This design was run with modified .lib files in place of the original ASAP7 PDK's. Gate delays, capacitances and power were changed (see the excerpt below), so these are not the results of the original ASAP7. The PDK's .lef, .gds and wire RC files are unchanged.

## config.mk

```make
export PLATFORM = asap7
export DESIGN_NAME = gcm_cipher_packer
export DESIGN_NICKNAME = d
export VERILOG_FILES = /design/src/rtl/gcm_cipher_packer.sv
export SDC_FILE = /design/constraint.sdc
export NUM_CORES = 2
export LEC_CHECK = 0
export ABC_AREA = 1
export BC_NLDM_LIB_FILES = /design/modified/asap7sc7p5t_AO_RVT_FF_nldm_211120.lib /design/modified/asap7sc7p5t_INVBUF_RVT_FF_nldm_220122.lib /design/modified/asap7sc7p5t_OA_RVT_FF_nldm_211120.lib /design/modified/asap7sc7p5t_SIMPLE_RVT_FF_nldm_211120.lib /design/modified/asap7sc7p5t_SEQ_RVT_FF_nldm_220123.lib
export BUFFER_PORTS_ARGS = -buffer_cell BUFx3_ASAP7_75t_R
export CORE_ASPECT_RATIO = 0.8
export CORE_MARGIN = 1
export CORE_UTILIZATION = 30
export CORNER = BC
export DETAILED_ROUTE_END_ITERATION = 10
export GPL_TIMING_DRIVEN = 0
export PLACE_DENSITY_LB_ADDON = 0.3
export SYNTH_ARGS = -nofsm -noshare
export SYNTH_HDL_FRONTEND = slang
export SYNTH_SLANG_ARGS = --single-unit
export TNS_END_PERCENT = 50
```

## constraint.sdc

```tcl
# times in ps, capacitances in fF
create_clock -name clk -period 310 [get_ports clk]
set_input_delay 46.5 -clock clk [delete_from_list [all_inputs] [get_ports clk]]
set_output_delay 46.5 -clock clk [all_outputs]
set_load 1 [all_outputs]
```

## src/rtl/gcm_cipher_packer.sv

```systemverilog
// gcm_cipher_packer: pairs 128-bit cipher blocks into 256-bit words with sideband.
// The words are buffered in a first-word-fall-through FIFO and leave through a valid/ready handshake.
module gcm_cipher_packer #(
    parameter int DEPTH = 8,
    parameter int CNT_W = 16
) (
    input  logic                       clk,
    input  logic                       reset,
    input  logic                       i_valid,
    input  logic                       i_sop,
    input  logic                       i_eop,
    input  logic [127:0]               i_data,
    input  logic [4:0]                 i_bytes,
    output logic                       o_valid,
    input  logic                       o_ready,
    output logic [255:0]               o_data,
    output logic                       o_sop,
    output logic                       o_eop,
    output logic [5:0]                 o_bytes,
    output logic [$clog2(DEPTH):0]     o_level,
    output logic                       o_overflow,
    output logic                       o_proto_err,
    output logic [CNT_W-1:0]           o_drop_count,
    output logic [CNT_W-1:0]           o_pkt_count
);
    localparam int AW = $clog2(DEPTH);
    localparam int LW = AW + 1;
    localparam logic [0:0] IDLE = 1'b0;
    localparam logic [0:0] HALF = 1'b1;

    logic [0:0]   state;
    logic [127:0] held;
    logic         held_sop;
    logic [4:0]   eb;
    logic         restart, emit, pair, full, pop, push_ok, drop;
    logic [263:0] w_entry, head;
    logic [263:0] mem [DEPTH];
    logic [AW-1:0] wr_ptr, rd_ptr;

    // A beat restarts assembly when nothing is held or a new packet interrupts the held half
    always_comb begin
        eb      = (i_eop && i_bytes != 5'd0 && i_bytes <= 5'd16) ? i_bytes : 5'd16;
        restart = (state == IDLE) || i_sop;
        pair    = !restart;
        emit    = i_valid && (pair || i_eop);
        w_entry = pair ? {held_sop, i_eop, 6'd16 + {1'b0, eb}, held, i_data}
                       : {i_sop, 1'b1, {1'b0, eb}, i_data, 128'd0};
        full    = o_level == LW'(DEPTH);
        pop     = o_valid && o_ready;
        push_ok = emit && (!full || pop);
        drop    = emit && full && !pop;
        head    = mem[rd_ptr];
    end

    assign o_valid = o_level != '0;
    assign o_sop   = head[263];
    assign o_eop   = head[262];
    assign o_bytes = head[261:256];
    assign o_data  = head[255:0];

    always_ff @(posedge clk) begin
        if (reset) begin
            state       <= IDLE;
            held        <= '0;
            held_sop    <= 1'b0;
            o_proto_err <= 1'b0;
        end else if (i_valid) begin
            if (state == HALF && i_sop)
                o_proto_err <= 1'b1;
            if (restart && !i_eop) begin
                state    <= HALF;
                held     <= i_data;
                held_sop <= i_sop;
            end else begin
                state <= IDLE;
            end
        end
    end

    always_ff @(posedge clk) begin
        if (push_ok)
            mem[wr_ptr] <= w_entry;
    end

    always_ff @(posedge clk) begin
        if (reset) begin
            wr_ptr       <= '0;
            rd_ptr       <= '0;
            o_level      <= '0;
            o_overflow   <= 1'b0;
            o_drop_count <= '0;
            o_pkt_count  <= '0;
        end else begin
            if (push_ok)
                wr_ptr <= wr_ptr + 1'b1;
            if (pop)
                rd_ptr <= rd_ptr + 1'b1;
            if (push_ok && !pop)
                o_level <= o_level + 1'b1;
            else if (pop && !push_ok)
                o_level <= o_level - 1'b1;
            if (drop) begin
                o_overflow <= 1'b1;
                if (o_drop_count != '1)
                    o_drop_count <= o_drop_count + 1'b1;
            end
            if (pop && o_eop)
                o_pkt_count <= o_pkt_count + 1'b1;
        end
    end
endmodule

```

## asap7_excerpts/config.mk

```make
# Excerpt of asap7/config.mk
# The design's config.mk overrides what is set with ?=.
export DONT_USE_CELLS          = *x1p*_ASAP7* *xp*_ASAP7*
export DONT_USE_CELLS          += SDF* ICG*
export MIN_ROUTING_LAYER       ?= M2
export MIN_CLK_ROUTING_LAYER   ?= M4
export MAX_ROUTING_LAYER       ?= M7
```

## asap7_excerpts/tech.lef

```lef
# Excerpt of asap7/lef/asap7_tech_1x_201209.lef
LAYER M1
  TYPE ROUTING ;
  DIRECTION VERTICAL ;
  PITCH 0.036 ;
  WIDTH 0.018 ;
END M1
LAYER M2
  TYPE ROUTING ;
  DIRECTION HORIZONTAL ;
  WIDTH 0.018 ;
  PITCH 0.045 0.036 ;
END M2
LAYER M3
  TYPE ROUTING ;
  DIRECTION VERTICAL ;
  PITCH 0.036 ;
  WIDTH 0.018 ;
END M3
LAYER M4
  TYPE ROUTING ;
  DIRECTION HORIZONTAL ;
  PITCH 0.048 ;
  WIDTH 0.024 ;
END M4
LAYER M5
  TYPE ROUTING ;
  DIRECTION VERTICAL ;
  PITCH 0.048 ;
  WIDTH 0.024 ;
END M5
LAYER M6
  TYPE ROUTING ;
  DIRECTION HORIZONTAL ;
  PITCH 0.064 ;
  WIDTH 0.032 ;
END M6
LAYER M7
  TYPE ROUTING ;
  DIRECTION VERTICAL ;
  PITCH 0.064 ;
  WIDTH 0.032 ;
  TYPE ROUTING ;
  DIRECTION VERTICAL ;
END M7
# Excerpt of asap7/lef/asap7sc7p5t_28_R_1x_220121a.lef
SITE asap7sc7p5t
  CLASS CORE ;
  SIZE 0.054 BY 0.270 ;
END asap7sc7p5t
```

## asap7_excerpts/setRC.tcl

```tcl
# Excerpt of asap7/setRC.tcl
# kohm/um and fF/um, for estimates until the routed wires are extracted.
set_layer_rc -layer M2 -resistance 4.62311E-02 -capacitance 1.84542E-01
set_layer_rc -layer M3 -resistance 3.63251E-02 -capacitance 1.53955E-01
set_layer_rc -layer M4 -resistance 2.03083E-02 -capacitance 1.89434E-01
set_layer_rc -layer M5 -resistance 1.93005E-02 -capacitance 1.71593E-01
set_layer_rc -layer M6 -resistance 1.18619E-02 -capacitance 1.76146E-01
set_layer_rc -layer M7 -resistance 1.25311E-02 -capacitance 1.47030E-01
set_wire_rc -signal -resistance 3.23151E-02 -capacitance 1.73323E-01
set_wire_rc -clock -resistance 5.13971E-02 -capacitance 1.44549E-01
```

## asap7_excerpts/modified/cells.lib

```liberty
/* modified .lib: these are not the original PDK's values */
/* Excerpt of the modified library that the flow read. It holds, for a selection of cell families,
   the type with the most total area after synthesis. It also covers part of the worst setup path
   after layout. Some of that path's arcs have their delay table, with only the index points near
   the path's slews and loads. The other tables are samples, cut to their first index points. All
   files have the units and conditions of the first. Other cells, attributes and tables are omitted.
   */
/* /design/modified/asap7sc7p5t_AO_RVT_FF_nldm_211120.lib (modified) */
library (asap7sc7p5t_AO_RVT_FF_nldm_211120) {
  delay_model : table_lookup;
  capacitive_load_unit (1,ff);
  leakage_power_unit : "1pW";
  time_unit : "1ps";
  voltage_unit : "1V";
  nom_voltage : 0.77;
  lu_table_template (delay_template_7x7_x1) {
    variable_1 : input_net_transition;
    variable_2 : total_output_net_capacitance;
  }
  power_lut_template (power_template_7x7_x1) {
    variable_1 : input_transition_time;
    variable_2 : total_output_net_capacitance;
  }
  cell (AO21x1_ASAP7_75t_R) {
    area : 0.08748;
    leakage_power () {
      value : 132.864;
    }
    pin (Y) {
      direction : output;
      function : "(A1 * A2) + (B)";
      timing () {
        related_pin : "A1";
        timing_sense : positive_unate;
        timing_type : combinational;
        cell_fall (delay_template_7x7_x1) {
          index_1 ("10, 20, 40");
          index_2 ("0.72, 1.44");
          values ( \
            "14.1746, 16.1391", \
            "16.7633, 18.7438", \
            "20.5509, 22.576" \
          );
        }
      }
      internal_power () {
        related_pin : "B";
        when : "(!A1 * !A2)";
        rise_power (power_template_7x7_x1) {
          index_1 ("5, 10");
          index_2 ("0.72, 1.44");
          values ( \
            "0.103387, 0.108251", \
            "0.0984231, 0.102425" \
          );
        }
      }
    }
    pin (A1) {
      direction : input;
      capacitance : 0.75641;
    }
    pin (A2) {
      direction : input;
      capacitance : 0.773691;
    }
    pin (B) {
      direction : input;
      capacitance : 0.774045;
    }
  }
}
/* /design/modified/asap7sc7p5t_INVBUF_RVT_FF_nldm_220122.lib (modified) */
library (asap7sc7p5t_INVBUF_RVT_FF_nldm_211120) {
  lu_table_template (delay_template_7x7_x1) {
    variable_1 : input_net_transition;
    variable_2 : total_output_net_capacitance;
  }
  cell (BUFx12f_ASAP7_75t_R) {
    area : 0.26244;
    pin (Y) {
      direction : output;
      function : "A";
      timing () {
        related_pin : "A";
        timing_sense : positive_unate;
        timing_type : combinational;
        cell_fall (delay_template_7x7_x1) {
          index_1 ("5, 10, 20, 40");
          index_2 ("5.76, 11.52, 23.04, 46.08");
          values ( \
            "11.1493, 12.739, 15.3913, 20.1363", \
            "12.6079, 14.1987, 16.8711, 21.5851", \
            "15.3469, 16.95, 19.6383, 24.3651", \
            "19.3141, 20.9994, 23.7767, 28.5858" \
          );
        }
      }
    }
    pin (A) {
      direction : input;
      capacitance : 3.17414;
    }
  }
  cell (BUFx2_ASAP7_75t_R) {
    area : 0.0729;
    leakage_power () {
      value : 105.244;
    }
    pin (Y) {
      direction : output;
      function : "A";
    }
    pin (A) {
      direction : input;
      capacitance : 0.703991;
    }
  }
  cell (INVx1_ASAP7_75t_R) {
    area : 0.04374;
    leakage_power () {
      value : 41.4226;
    }
    pin (Y) {
      direction : output;
      function : "!A";
      timing () {
        related_pin : "A";
        timing_sense : negative_unate;
        timing_type : combinational;
        cell_rise (delay_template_7x7_x1) {
          index_1 ("5, 10");
          index_2 ("0.72, 1.44, 2.88");
          values ( \
            "6.12619, 8.45559, 13.0169", \
            "7.86955, 10.4392, 14.98" \
          );
        }
      }
    }
    pin (A) {
      direction : input;
      capacitance : 0.799948;
    }
  }
}
/* /design/modified/asap7sc7p5t_OA_RVT_FF_nldm_211120.lib (modified) */
library (asap7sc7p5t_OA_RVT_FF_nldm_211120) {
  lu_table_template (delay_template_7x7_x1) {
    variable_1 : input_net_transition;
    variable_2 : total_output_net_capacitance;
  }
  cell (OA21x2_ASAP7_75t_R) {
    area : 0.10206;
    leakage_power () {
      value : 140.888;
    }
    pin (Y) {
      direction : output;
      function : "(A1 * B) + (A2 * B)";
      timing () {
        related_pin : "A1";
        timing_sense : positive_unate;
        timing_type : combinational;
        cell_rise (delay_template_7x7_x1) {
          index_1 ("5, 10, 20");
          index_2 ("1.44, 2.88, 5.76");
          values ( \
            "14.9911, 17.4166, 21.5714", \
            "16.3919, 18.818, 22.9695", \
            "19.0775, 21.4786, 25.6217" \
          );
        }
      }
    }
    pin (A1) {
      direction : input;
      capacitance : 0.840966;
    }
    pin (A2) {
      direction : input;
      capacitance : 0.881946;
    }
    pin (B) {
      direction : input;
      capacitance : 0.865397;
    }
  }
}
/* /design/modified/asap7sc7p5t_SIMPLE_RVT_FF_nldm_211120.lib (modified) */
library (asap7sc7p5t_SIMPLE_RVT_FF_nldm_250407) {
  lu_table_template (delay_template_7x7) {
    variable_1 : input_net_transition;
    variable_2 : total_output_net_capacitance;
  }
  power_lut_template (power_template_7x7) {
    variable_1 : input_transition_time;
    variable_2 : total_output_net_capacitance;
  }
  cell (AND3x1_ASAP7_75t_R) {
    area : 0.08748;
    cell_leakage_power : 76.0891;
    leakage_power () {
      value : 76.0891;
    }
    pin (Y) {
      direction : output;
      function : "(A * B * C)";
      timing () {
        related_pin : "A";
        timing_sense : positive_unate;
        timing_type : combinational;
        cell_rise (delay_template_7x7) {
          index_1 ("5, 10, 20");
          index_2 ("0.72, 1.44");
          values ( \
            "15.2327, 17.7084", \
            "16.4471, 18.909", \
            "18.8543, 21.3291" \
          );
        }
      }
    }
    pin (A) {
      direction : input;
      capacitance : 0.921184;
    }
    pin (B) {
      direction : input;
      capacitance : 0.86355;
    }
    pin (C) {
      direction : input;
      capacitance : 0.910038;
    }
  }
  cell (FAx1_ASAP7_75t_R) {
    area : 0.20412;
    cell_leakage_power : 235.597;
    leakage_power () {
      value : 235.597;
    }
    pin (CON) {
      direction : output;
      function : "(!A * !B) + (!A * !CI) + (!B * !CI)";
      timing () {
        related_pin : "A";
        timing_sense : negative_unate;
        timing_type : combinational;
        cell_rise (delay_template_7x7) {
          index_1 ("5, 10, 20");
          index_2 ("0.72, 1.44, 2.88");
          values ( \
            "20.6478, 26.2042, 37.195", \
            "22.6386, 28.2137, 39.2371", \
            "26.2804, 31.8552, 42.9064" \
          );
        }
      }
    }
    pin (SN) {
      direction : output;
      function : "(A * B * !CI) + (A * !B * CI) + (!A * B * CI) + (!A * !B * !CI)";
    }
    pin (A) {
      direction : input;
      capacitance : 2.14544;
    }
    pin (B) {
      direction : input;
      capacitance : 2.35408;
    }
    pin (CI) {
      direction : input;
      capacitance : 1.73385;
    }
  }
  cell (NAND2x1_ASAP7_75t_R) {
    area : 0.08748;
    cell_leakage_power : 145.315;
    leakage_power () {
      value : 145.315;
    }
    pin (Y) {
      direction : output;
      function : "(!A) + (!B)";
      timing () {
        related_pin : "A";
        timing_sense : negative_unate;
        timing_type : combinational;
        cell_rise (delay_template_7x7) {
          index_1 ("5, 10");
          index_2 ("2.88, 5.76");
          values ( \
            "12.2844, 19.1656", \
            "13.7941, 20.7007" \
          );
        }
      }
    }
    pin (A) {
      direction : input;
      capacitance : 1.07898;
    }
    pin (B) {
      direction : input;
      capacitance : 1.08055;
    }
  }
  cell (NOR2x1_ASAP7_75t_R) {
    area : 0.08748;
    cell_leakage_power : 82.5712;
    leakage_power () {
      value : 82.5712;
    }
    pin (Y) {
      direction : output;
      function : "(!A * !B)";
      timing () {
        related_pin : "A";
        timing_sense : negative_unate;
        timing_type : combinational;
        cell_rise (delay_template_7x7) {
          index_1 ("5, 10, 20");
          index_2 ("0.72, 1.44, 2.88");
          values ( \
            "8.71783, 11.145, 15.8923", \
            "10.2837, 12.7884, 17.5594", \
            "12.3011, 15.2874, 20.5887" \
          );
        }
      }
      internal_power () {
        related_pin : "B";
        rise_power (power_template_7x7) {
          index_1 ("5, 10, 20");
          index_2 ("0.72, 1.44, 2.88");
          values ( \
            "0.792577, 0.810893, 0.825625", \
            "0.772212, 0.787402, 0.80742", \
            "0.768614, 0.776321, 0.789087" \
          );
        }
      }
    }
    pin (A) {
      direction : input;
      capacitance : 1.10033;
    }
    pin (B) {
      direction : input;
      capacitance : 1.11523;
    }
  }
  cell (OR4x1_ASAP7_75t_R) {
    area : 0.10206;
    cell_leakage_power : 77.8507;
    leakage_power () {
      value : 77.8507;
    }
    pin (Y) {
      direction : output;
      function : "(A) + (B) + (C) + (D)";
      timing () {
        related_pin : "A";
        timing_sense : positive_unate;
        timing_type : combinational;
        cell_rise (delay_template_7x7) {
          index_1 ("5, 10");
          index_2 ("0.72, 1.44");
          values ( \
            "8.9615, 10.8118", \
            "10.2419, 12.0945" \
          );
        }
      }
    }
    pin (A) {
      direction : input;
      capacitance : 0.801455;
    }
    pin (B) {
      direction : input;
      capacitance : 0.748647;
    }
    pin (C) {
      direction : input;
      capacitance : 0.747047;
    }
    pin (D) {
      direction : input;
      capacitance : 0.76914;
    }
  }
  cell (XOR2x2_ASAP7_75t_R) {
    area : 0.16038;
    cell_leakage_power : 206.613;
    leakage_power () {
      value : 206.613;
    }
    pin (Y) {
      direction : output;
      function : "(A * !B) + (!A * B)";
      timing () {
        related_pin : "A";
        timing_sense : non_unate;
        timing_type : combinational;
        cell_rise (delay_template_7x7) {
          index_1 ("5, 10");
          index_2 ("1.44, 2.88");
          values ( \
            "23.4709, 26.0977", \
            "24.9618, 27.5928" \
          );
        }
      }
    }
    pin (A) {
      direction : input;
      capacitance : 1.18503;
    }
    pin (B) {
      direction : input;
      capacitance : 1.28727;
    }
  }
}
/* /design/modified/asap7sc7p5t_SEQ_RVT_FF_nldm_220123.lib (modified) */
library (asap7sc7p5t_SEQ_RVT_FF_nldm_220123) {
  lu_table_template (delay_template_7x7) {
    variable_1 : input_net_transition;
    variable_2 : total_output_net_capacitance;
  }
  power_lut_template (passive_power_template_7x1) {
    variable_1 : input_transition_time;
  }
  cell (DFFHQNx1_ASAP7_75t_R) {
    area : 0.2916;
    leakage_power () {
      value : 275.777;
    }
    pin (QN) {
      direction : output;
      function : "IQN";
      timing () {
        related_pin : "CLK";
        timing_sense : non_unate;
        timing_type : rising_edge;
        cell_fall (delay_template_7x7) {
          index_1 ("5, 10, 20, 40");
          index_2 ("0.72, 1.44");
          values ( \
            "41.8873, 46.5257", \
            "43.8698, 48.5122", \
            "47.3993, 52.043", \
            "52.5112, 57.1406" \
          );
        }
      }
    }
    pin (CLK) {
      direction : input;
      capacitance : 0.704713;
      internal_power () {
        when : "(!D * !QN)";
        fall_power (passive_power_template_7x1) {
          index_1 ("5, 10");
          values ( \
            "0.635046, 0.62992" \
          );
        }
      }
    }
    pin (D) {
      direction : input;
      capacitance : 0.838823;
    }
    ff (IQN,IQNN) {
      clocked_on : "CLK";
      next_state : "!D";
    }
  }
}
```

The following results are with the modified .lib, not the original.
=== The excerpt's cells in the synthesized netlist ===
{| class="wikitable"
|+ Cells by type
! cell !! number !! area of all instances (um2)
|-
| DFFHQNx1 || 2,289 || 667.472
|-
| AO21x1 || 4,905 || 429.089
|-
| NOR2x1 || 2,103 || 183.970
|-
| BUFx2 || 927 || 67.578
|-
| NAND2x1 || 376 || 32.892
|-
| AND3x1 || 227 || 19.858
|-
| OA21x2 || 167 || 17.044
|-
| INVx1 || 322 || 14.084
|-
| XOR2x2 || 12 || 1.925
|-
| OR4x1 || 4 || 0.408
|-
| FAx1 || 1 || 0.204
|-
| types not in the excerpt (15) || 276 || 29.670
|-
| all cells || 11,609 || 1,464.196
|}

=== Slew, load and delay along the final worst setup path ===
With extracted wires. A load is pins plus wire; the timer also models wire resistance, so a delay can differ from the table's value at that load.

* Path kind: register -> output
* Clock arrival at the launching flip-flop: 92.7 ps

{| class="wikitable"
|+ Arc by arc
! cell !! arc !! edge in and out !! input wire delay (ps) !! input transition (ps) !! fanout !! load (fF) !! cell delay (ps) !! output arrival (ps)
|-
| DFFHQNx1 || CLK to QN || rise to fall || 0.0 || 14.7 || 1 || 0.94 || 46.9 || 139.7
|-
| BUFx5 || A to Y || fall to fall || 0.0 || 18.2 || 4 || 13.54 || 21.9 || 161.6
|-
| BUFx12f || A to Y || fall to fall || 4.9 || 24.3 || 3 || 10.05 || 16.1 || 182.7
|-
| BUFx12f || A to Y || fall to fall || 3.6 || 14.7 || 11 || 28.57 || 13.8 || 200.2
|-
| BUFx6f || A to Y || fall to fall || 46.9 || 148.0 || 5 || 5.05 || 32.3 || 279.4
|-
| AO21x1 || B to Y || fall to fall || 1.4 || 12.3 || 1 || 0.94 || 15.5 || 296.3
|-
| AO21x1 || B to Y || fall to fall || 0.1 || 7.8 || 1 || 1.52 || 16.1 || 312.5
|-
| AO21x1 || A1 to Y || fall to fall || 0.2 || 10.4 || 1 || 1.39 || 16.1 || 328.8
|-
| NAND2x1 || A to Y || fall to rise || 0.1 || 9.5 || 1 || 3.96 || 15.7 || 344.6
|-
| BUFx3 || A to Y || rise to rise || 1.5 || 27.1 || 1 || 1.20 || 15.3 || 361.4
|}

* Arrival: 361.5 ps
* Data required time: 263.5 ps
* Setup slack: -98.0 ps

The following results are with the modified .lib, not the original.
==> flow_summary.yaml <==
outcome:
  status: "complete, but fails checks"
  violations: "negative setup slack"
worst_hold_path:
  hold_path_depth: 5
  worst_hold_path_type: "in2reg"
  worstHoldStart: "i_data[15]"
  whs_endpoint: "mem[7][15]"
critical_path:
  cp-end-kind: "output port"
  ff2ff_path_depth: 7
  max_stage_delay_ps: 47
  crit_arrival_ps: 362
  worstPathCellList: "BUFx5, BUFx12f, BUFx12f, BUFx6f, AO21x1, AO21x1, AO21x1, NAND2x1, BUFx3"
  slowest_stage: "DFFHQNx1"
  crit_family: "buffers and inverters"
  worstPathRequired_ps: 264
  r2r_start: "wr_ptr[1]"
  crit_path_start_kind: "flop"
  critPathBufInv: 5
  cp_max_fo: 11
  critical_path_class: "reg2out"
  r2r_end: "mem[5][21]"
  path_common_cell: "AO21x1"
  reg2reg_slack_ps: -67
floorplanning:
  io_pins: 442
  die_h_um: 64.5
  die-area_mm2: 0.00517
  num_rows: 231
  die_w_um: 80.1
  initial_utilization_pct: 30.1
  core_area_mm2: 0.00487
timing:
  fin_skew_ps: 14.9
  period_needed_ps: 408
  rsz0062_at_grt: "true"
  slew_headroom_pct: 53.4
  worst_pin_slew_ps: 149
  finalHoldViolations: 0
  finalCritPeriodShare_pct: 132
  setup_viol: 2320
  fmax_mhz: 2450
  worst_slack_ps: -98.0
  slew_violations: 0
placed_design:
  placed_cell_area_mm2: 0.00153
  gp_congestion: 0.619
  dp_hpwl_um: 36400
  port_buffers: 440
  pre_cts_ws_ps: -102
route:
  first_pass_iters: 7
  drtAntennaViolNets: 0
  viasPerCell: 8.23
  dr.first_iter.drc_count: 2684
  wl_per_cell_um: 3.59
  drc: 0
  vias: 114522
  wl_um: 49900
clocking:
  cts-root-buf: "BUFx16f"
  cts_tree: "built"
  cts_buffer_depth: 3
  cts.htree.levels: 3
  insertion_delay_ps: 101
  cts_buffers: 110
  cts_sinks: 2289
  clk_pin_slew_ps: 21
finish:
  area_growth_syn_to_layout_pct: 13.7
  nets: 13154
  final_cell_area_mm2: 0.00166
  n_fill_cell: 23146
  num_antenna_cells: 0
  drive_gt1_share_pct: 21.0
grt:
  grt_usage_pct: 11.0
  overflow: 0
  grt_pass1_vias: 94989
  grt_pass1_wl_um: 67300
  grt_max_degree: 28
logic_synthesis:
  synth_warnings: 1
  synth_cell_types: 26
  synth-seq-area-share_pct: 45.6
  syn-num-nets: 11749
  ys_ff_latch: 2289
  avgSynthCellArea_um2: 0.126
  mappedNetlistArea_mm2: 0.00146
  syn_inst: 11609
pwr:
  power_per_cell_area_mw_per_mm2: 21600
  p_leak_uw: 1.73
  peakVddDrop_v: 0.0109
run:
  drv_cap: 0
## logic make-up (layout without fill, tap and decap cells)
family / after synthesis / after routing / share of synthesized area (%)
buffers and inverters: 1313 / 2805 / 5.94
AO/OA/AOI/OAI: 5232 / 5232 / 31.7
AND/OR/NAND/NOR: 2762 / 2762 / 16.6
XOR/XNOR: 12 / 12 / 0.131
adder cells (fa/ha/maj): 1 / 1 / 0.0139
flip-flops: 2289 / 2289 / 45.6
## final cells by class
class,count,area [um^2],area share [%]
Inverter,331,14.8,0.889
Timing Repair Buffer,1293,104,6.27
Multi-Input combinational cell,8007,712,42.8
Clock buffer,147,52.1,3.13
Sequential cell,2289,668,40.1
Buffer,982,83.0,4.99
Tap cell,811,23.6,1.42
Clock inverter,52,6.50,0.391
## cell usage in the layout (no fill, tap or decap), drive strengths merged
master      n
CKINVDC     6
AND4        1
OAI21      33
XOR2       12
FA          1
NOR3        1
OR3         4
INV       377
BUF      2422
OA211       1
NOR2     2107
OR2         4
AND2       26
OR5         1
AOI21     126
NAND2     380
OA21      167
AO21     4905
OR4         4
DFFHQN   2289
AND3      227
NAND3       7
## layer usage
layer  vias up  wire length [um]  global-route usage, %
M4         752              5630                   3.26
M3        7156             22300                   20.7
M5          14              1260                   1.75
M7           -                 0                      0
M1       41892                 -                      -
M2       64708             20700                   28.1
M6           0                38                 0.0747
## worst register-to-register path: cells and delay by family (launching register included)
| kind | cells | stage delay [ps] |
|---|---|---|
| AO/OA/AOI/OAI | 1 | 22 |
| buffers and inverters | 4 | 193 |
| flip-flops | 1 | 62 |
| AND/OR/NAND/NOR | 2 | 97 |
## where the power goes
group          switching, uW  internal (uW)  leakage, uW
clock network           5210           4870       0.0698
registers               1300          12300        0.580
logic                   6480           5730         1.09
## timing repair
action	in CTS	in global routing
gates resized for setup	372	145
endpoints found under the setup margin	2376	2392
cloned	13	11
hold endpoints to repair	1512	0
setup buffers	25	27
hold buffers	777	0
pin swaps	13	13
## through the flow
step                hold WS (ps)  setup TNS, ps  utilization (%)  power (uW)  instances
finish                      22.7        -107353             34.2       35900      13912
global route                14.4        -129136             34.2       36800      13912
CTS                        0.280        -143480             34.0       35900      13874
detailed placement          46.4        -159283             31.4       25500      12860
global placement            45.9        -160257             31.4       25500      12860
floorplan                   45.2              0                -       22300      11609
## Yosys cell counts
| master | n | share of area, % |
|---|---|---|
| FAx1 | 1 | 0.014 |
| XOR2x2 | 12 | 0.13 |
| AND4x1 | 1 | 0.0070 |
| NOR3x1 | 1 | 0.011 |
| AO21x1 | 4905 | 29 |
| BUFx2 | 927 | 4.6 |
| OR5x1 | 1 | 0.0080 |
| NOR2x1 | 2103 | 13 |
| OR2x2 | 4 | 0.024 |
| OA211x2 | 1 | 0.0080 |
| AND2x2 | 26 | 0.16 |
| INVx1 | 322 | 0.96 |
| DFFHQNx1 | 2289 | 46 |
| AND3x1 | 227 | 1.4 |
| OA21x2 | 167 | 1.2 |
| BUFx3 | 55 | 0.33 |
| NAND2x1 | 376 | 2.2 |
| OR3x1 | 4 | 0.024 |
| INVx3 | 2 | 0.010 |
| AOI21x1 | 126 | 1.0 |
| NAND2x2 | 4 | 0.040 |
| OAI21x1 | 33 | 0.26 |
| NOR2x2 | 4 | 0.040 |
| OR4x1 | 4 | 0.028 |
| INVx2 | 7 | 0.028 |
| NAND3x1 | 7 | 0.077 |
## state kept, by name, indices dropped and copies added (netlist names), 3 cells and up, named ones only
name / flops
held: 128
o_pkt_count: 16
rd_ptr: 3
mem: 2112
o_drop_count: 16
o_level: 4
wr_ptr: 3
## how the worst max path moves through the flow
stage	from	to	slack, ps	cells after the start
2_1_floorplan	state	o_level[2]	5	13
3_3_place_gp	i_sop	mem[2][153]	-104	13
3_5_place_dp	i_sop	mem[2][152]	-102	13
4_1_cts	flop	o_data[15]	-103	11
5_1_grt	flop	o_data[25]	-108	8
6_report	flop	o_data[221]	-98	9
(Power assumes the default switching activity.)
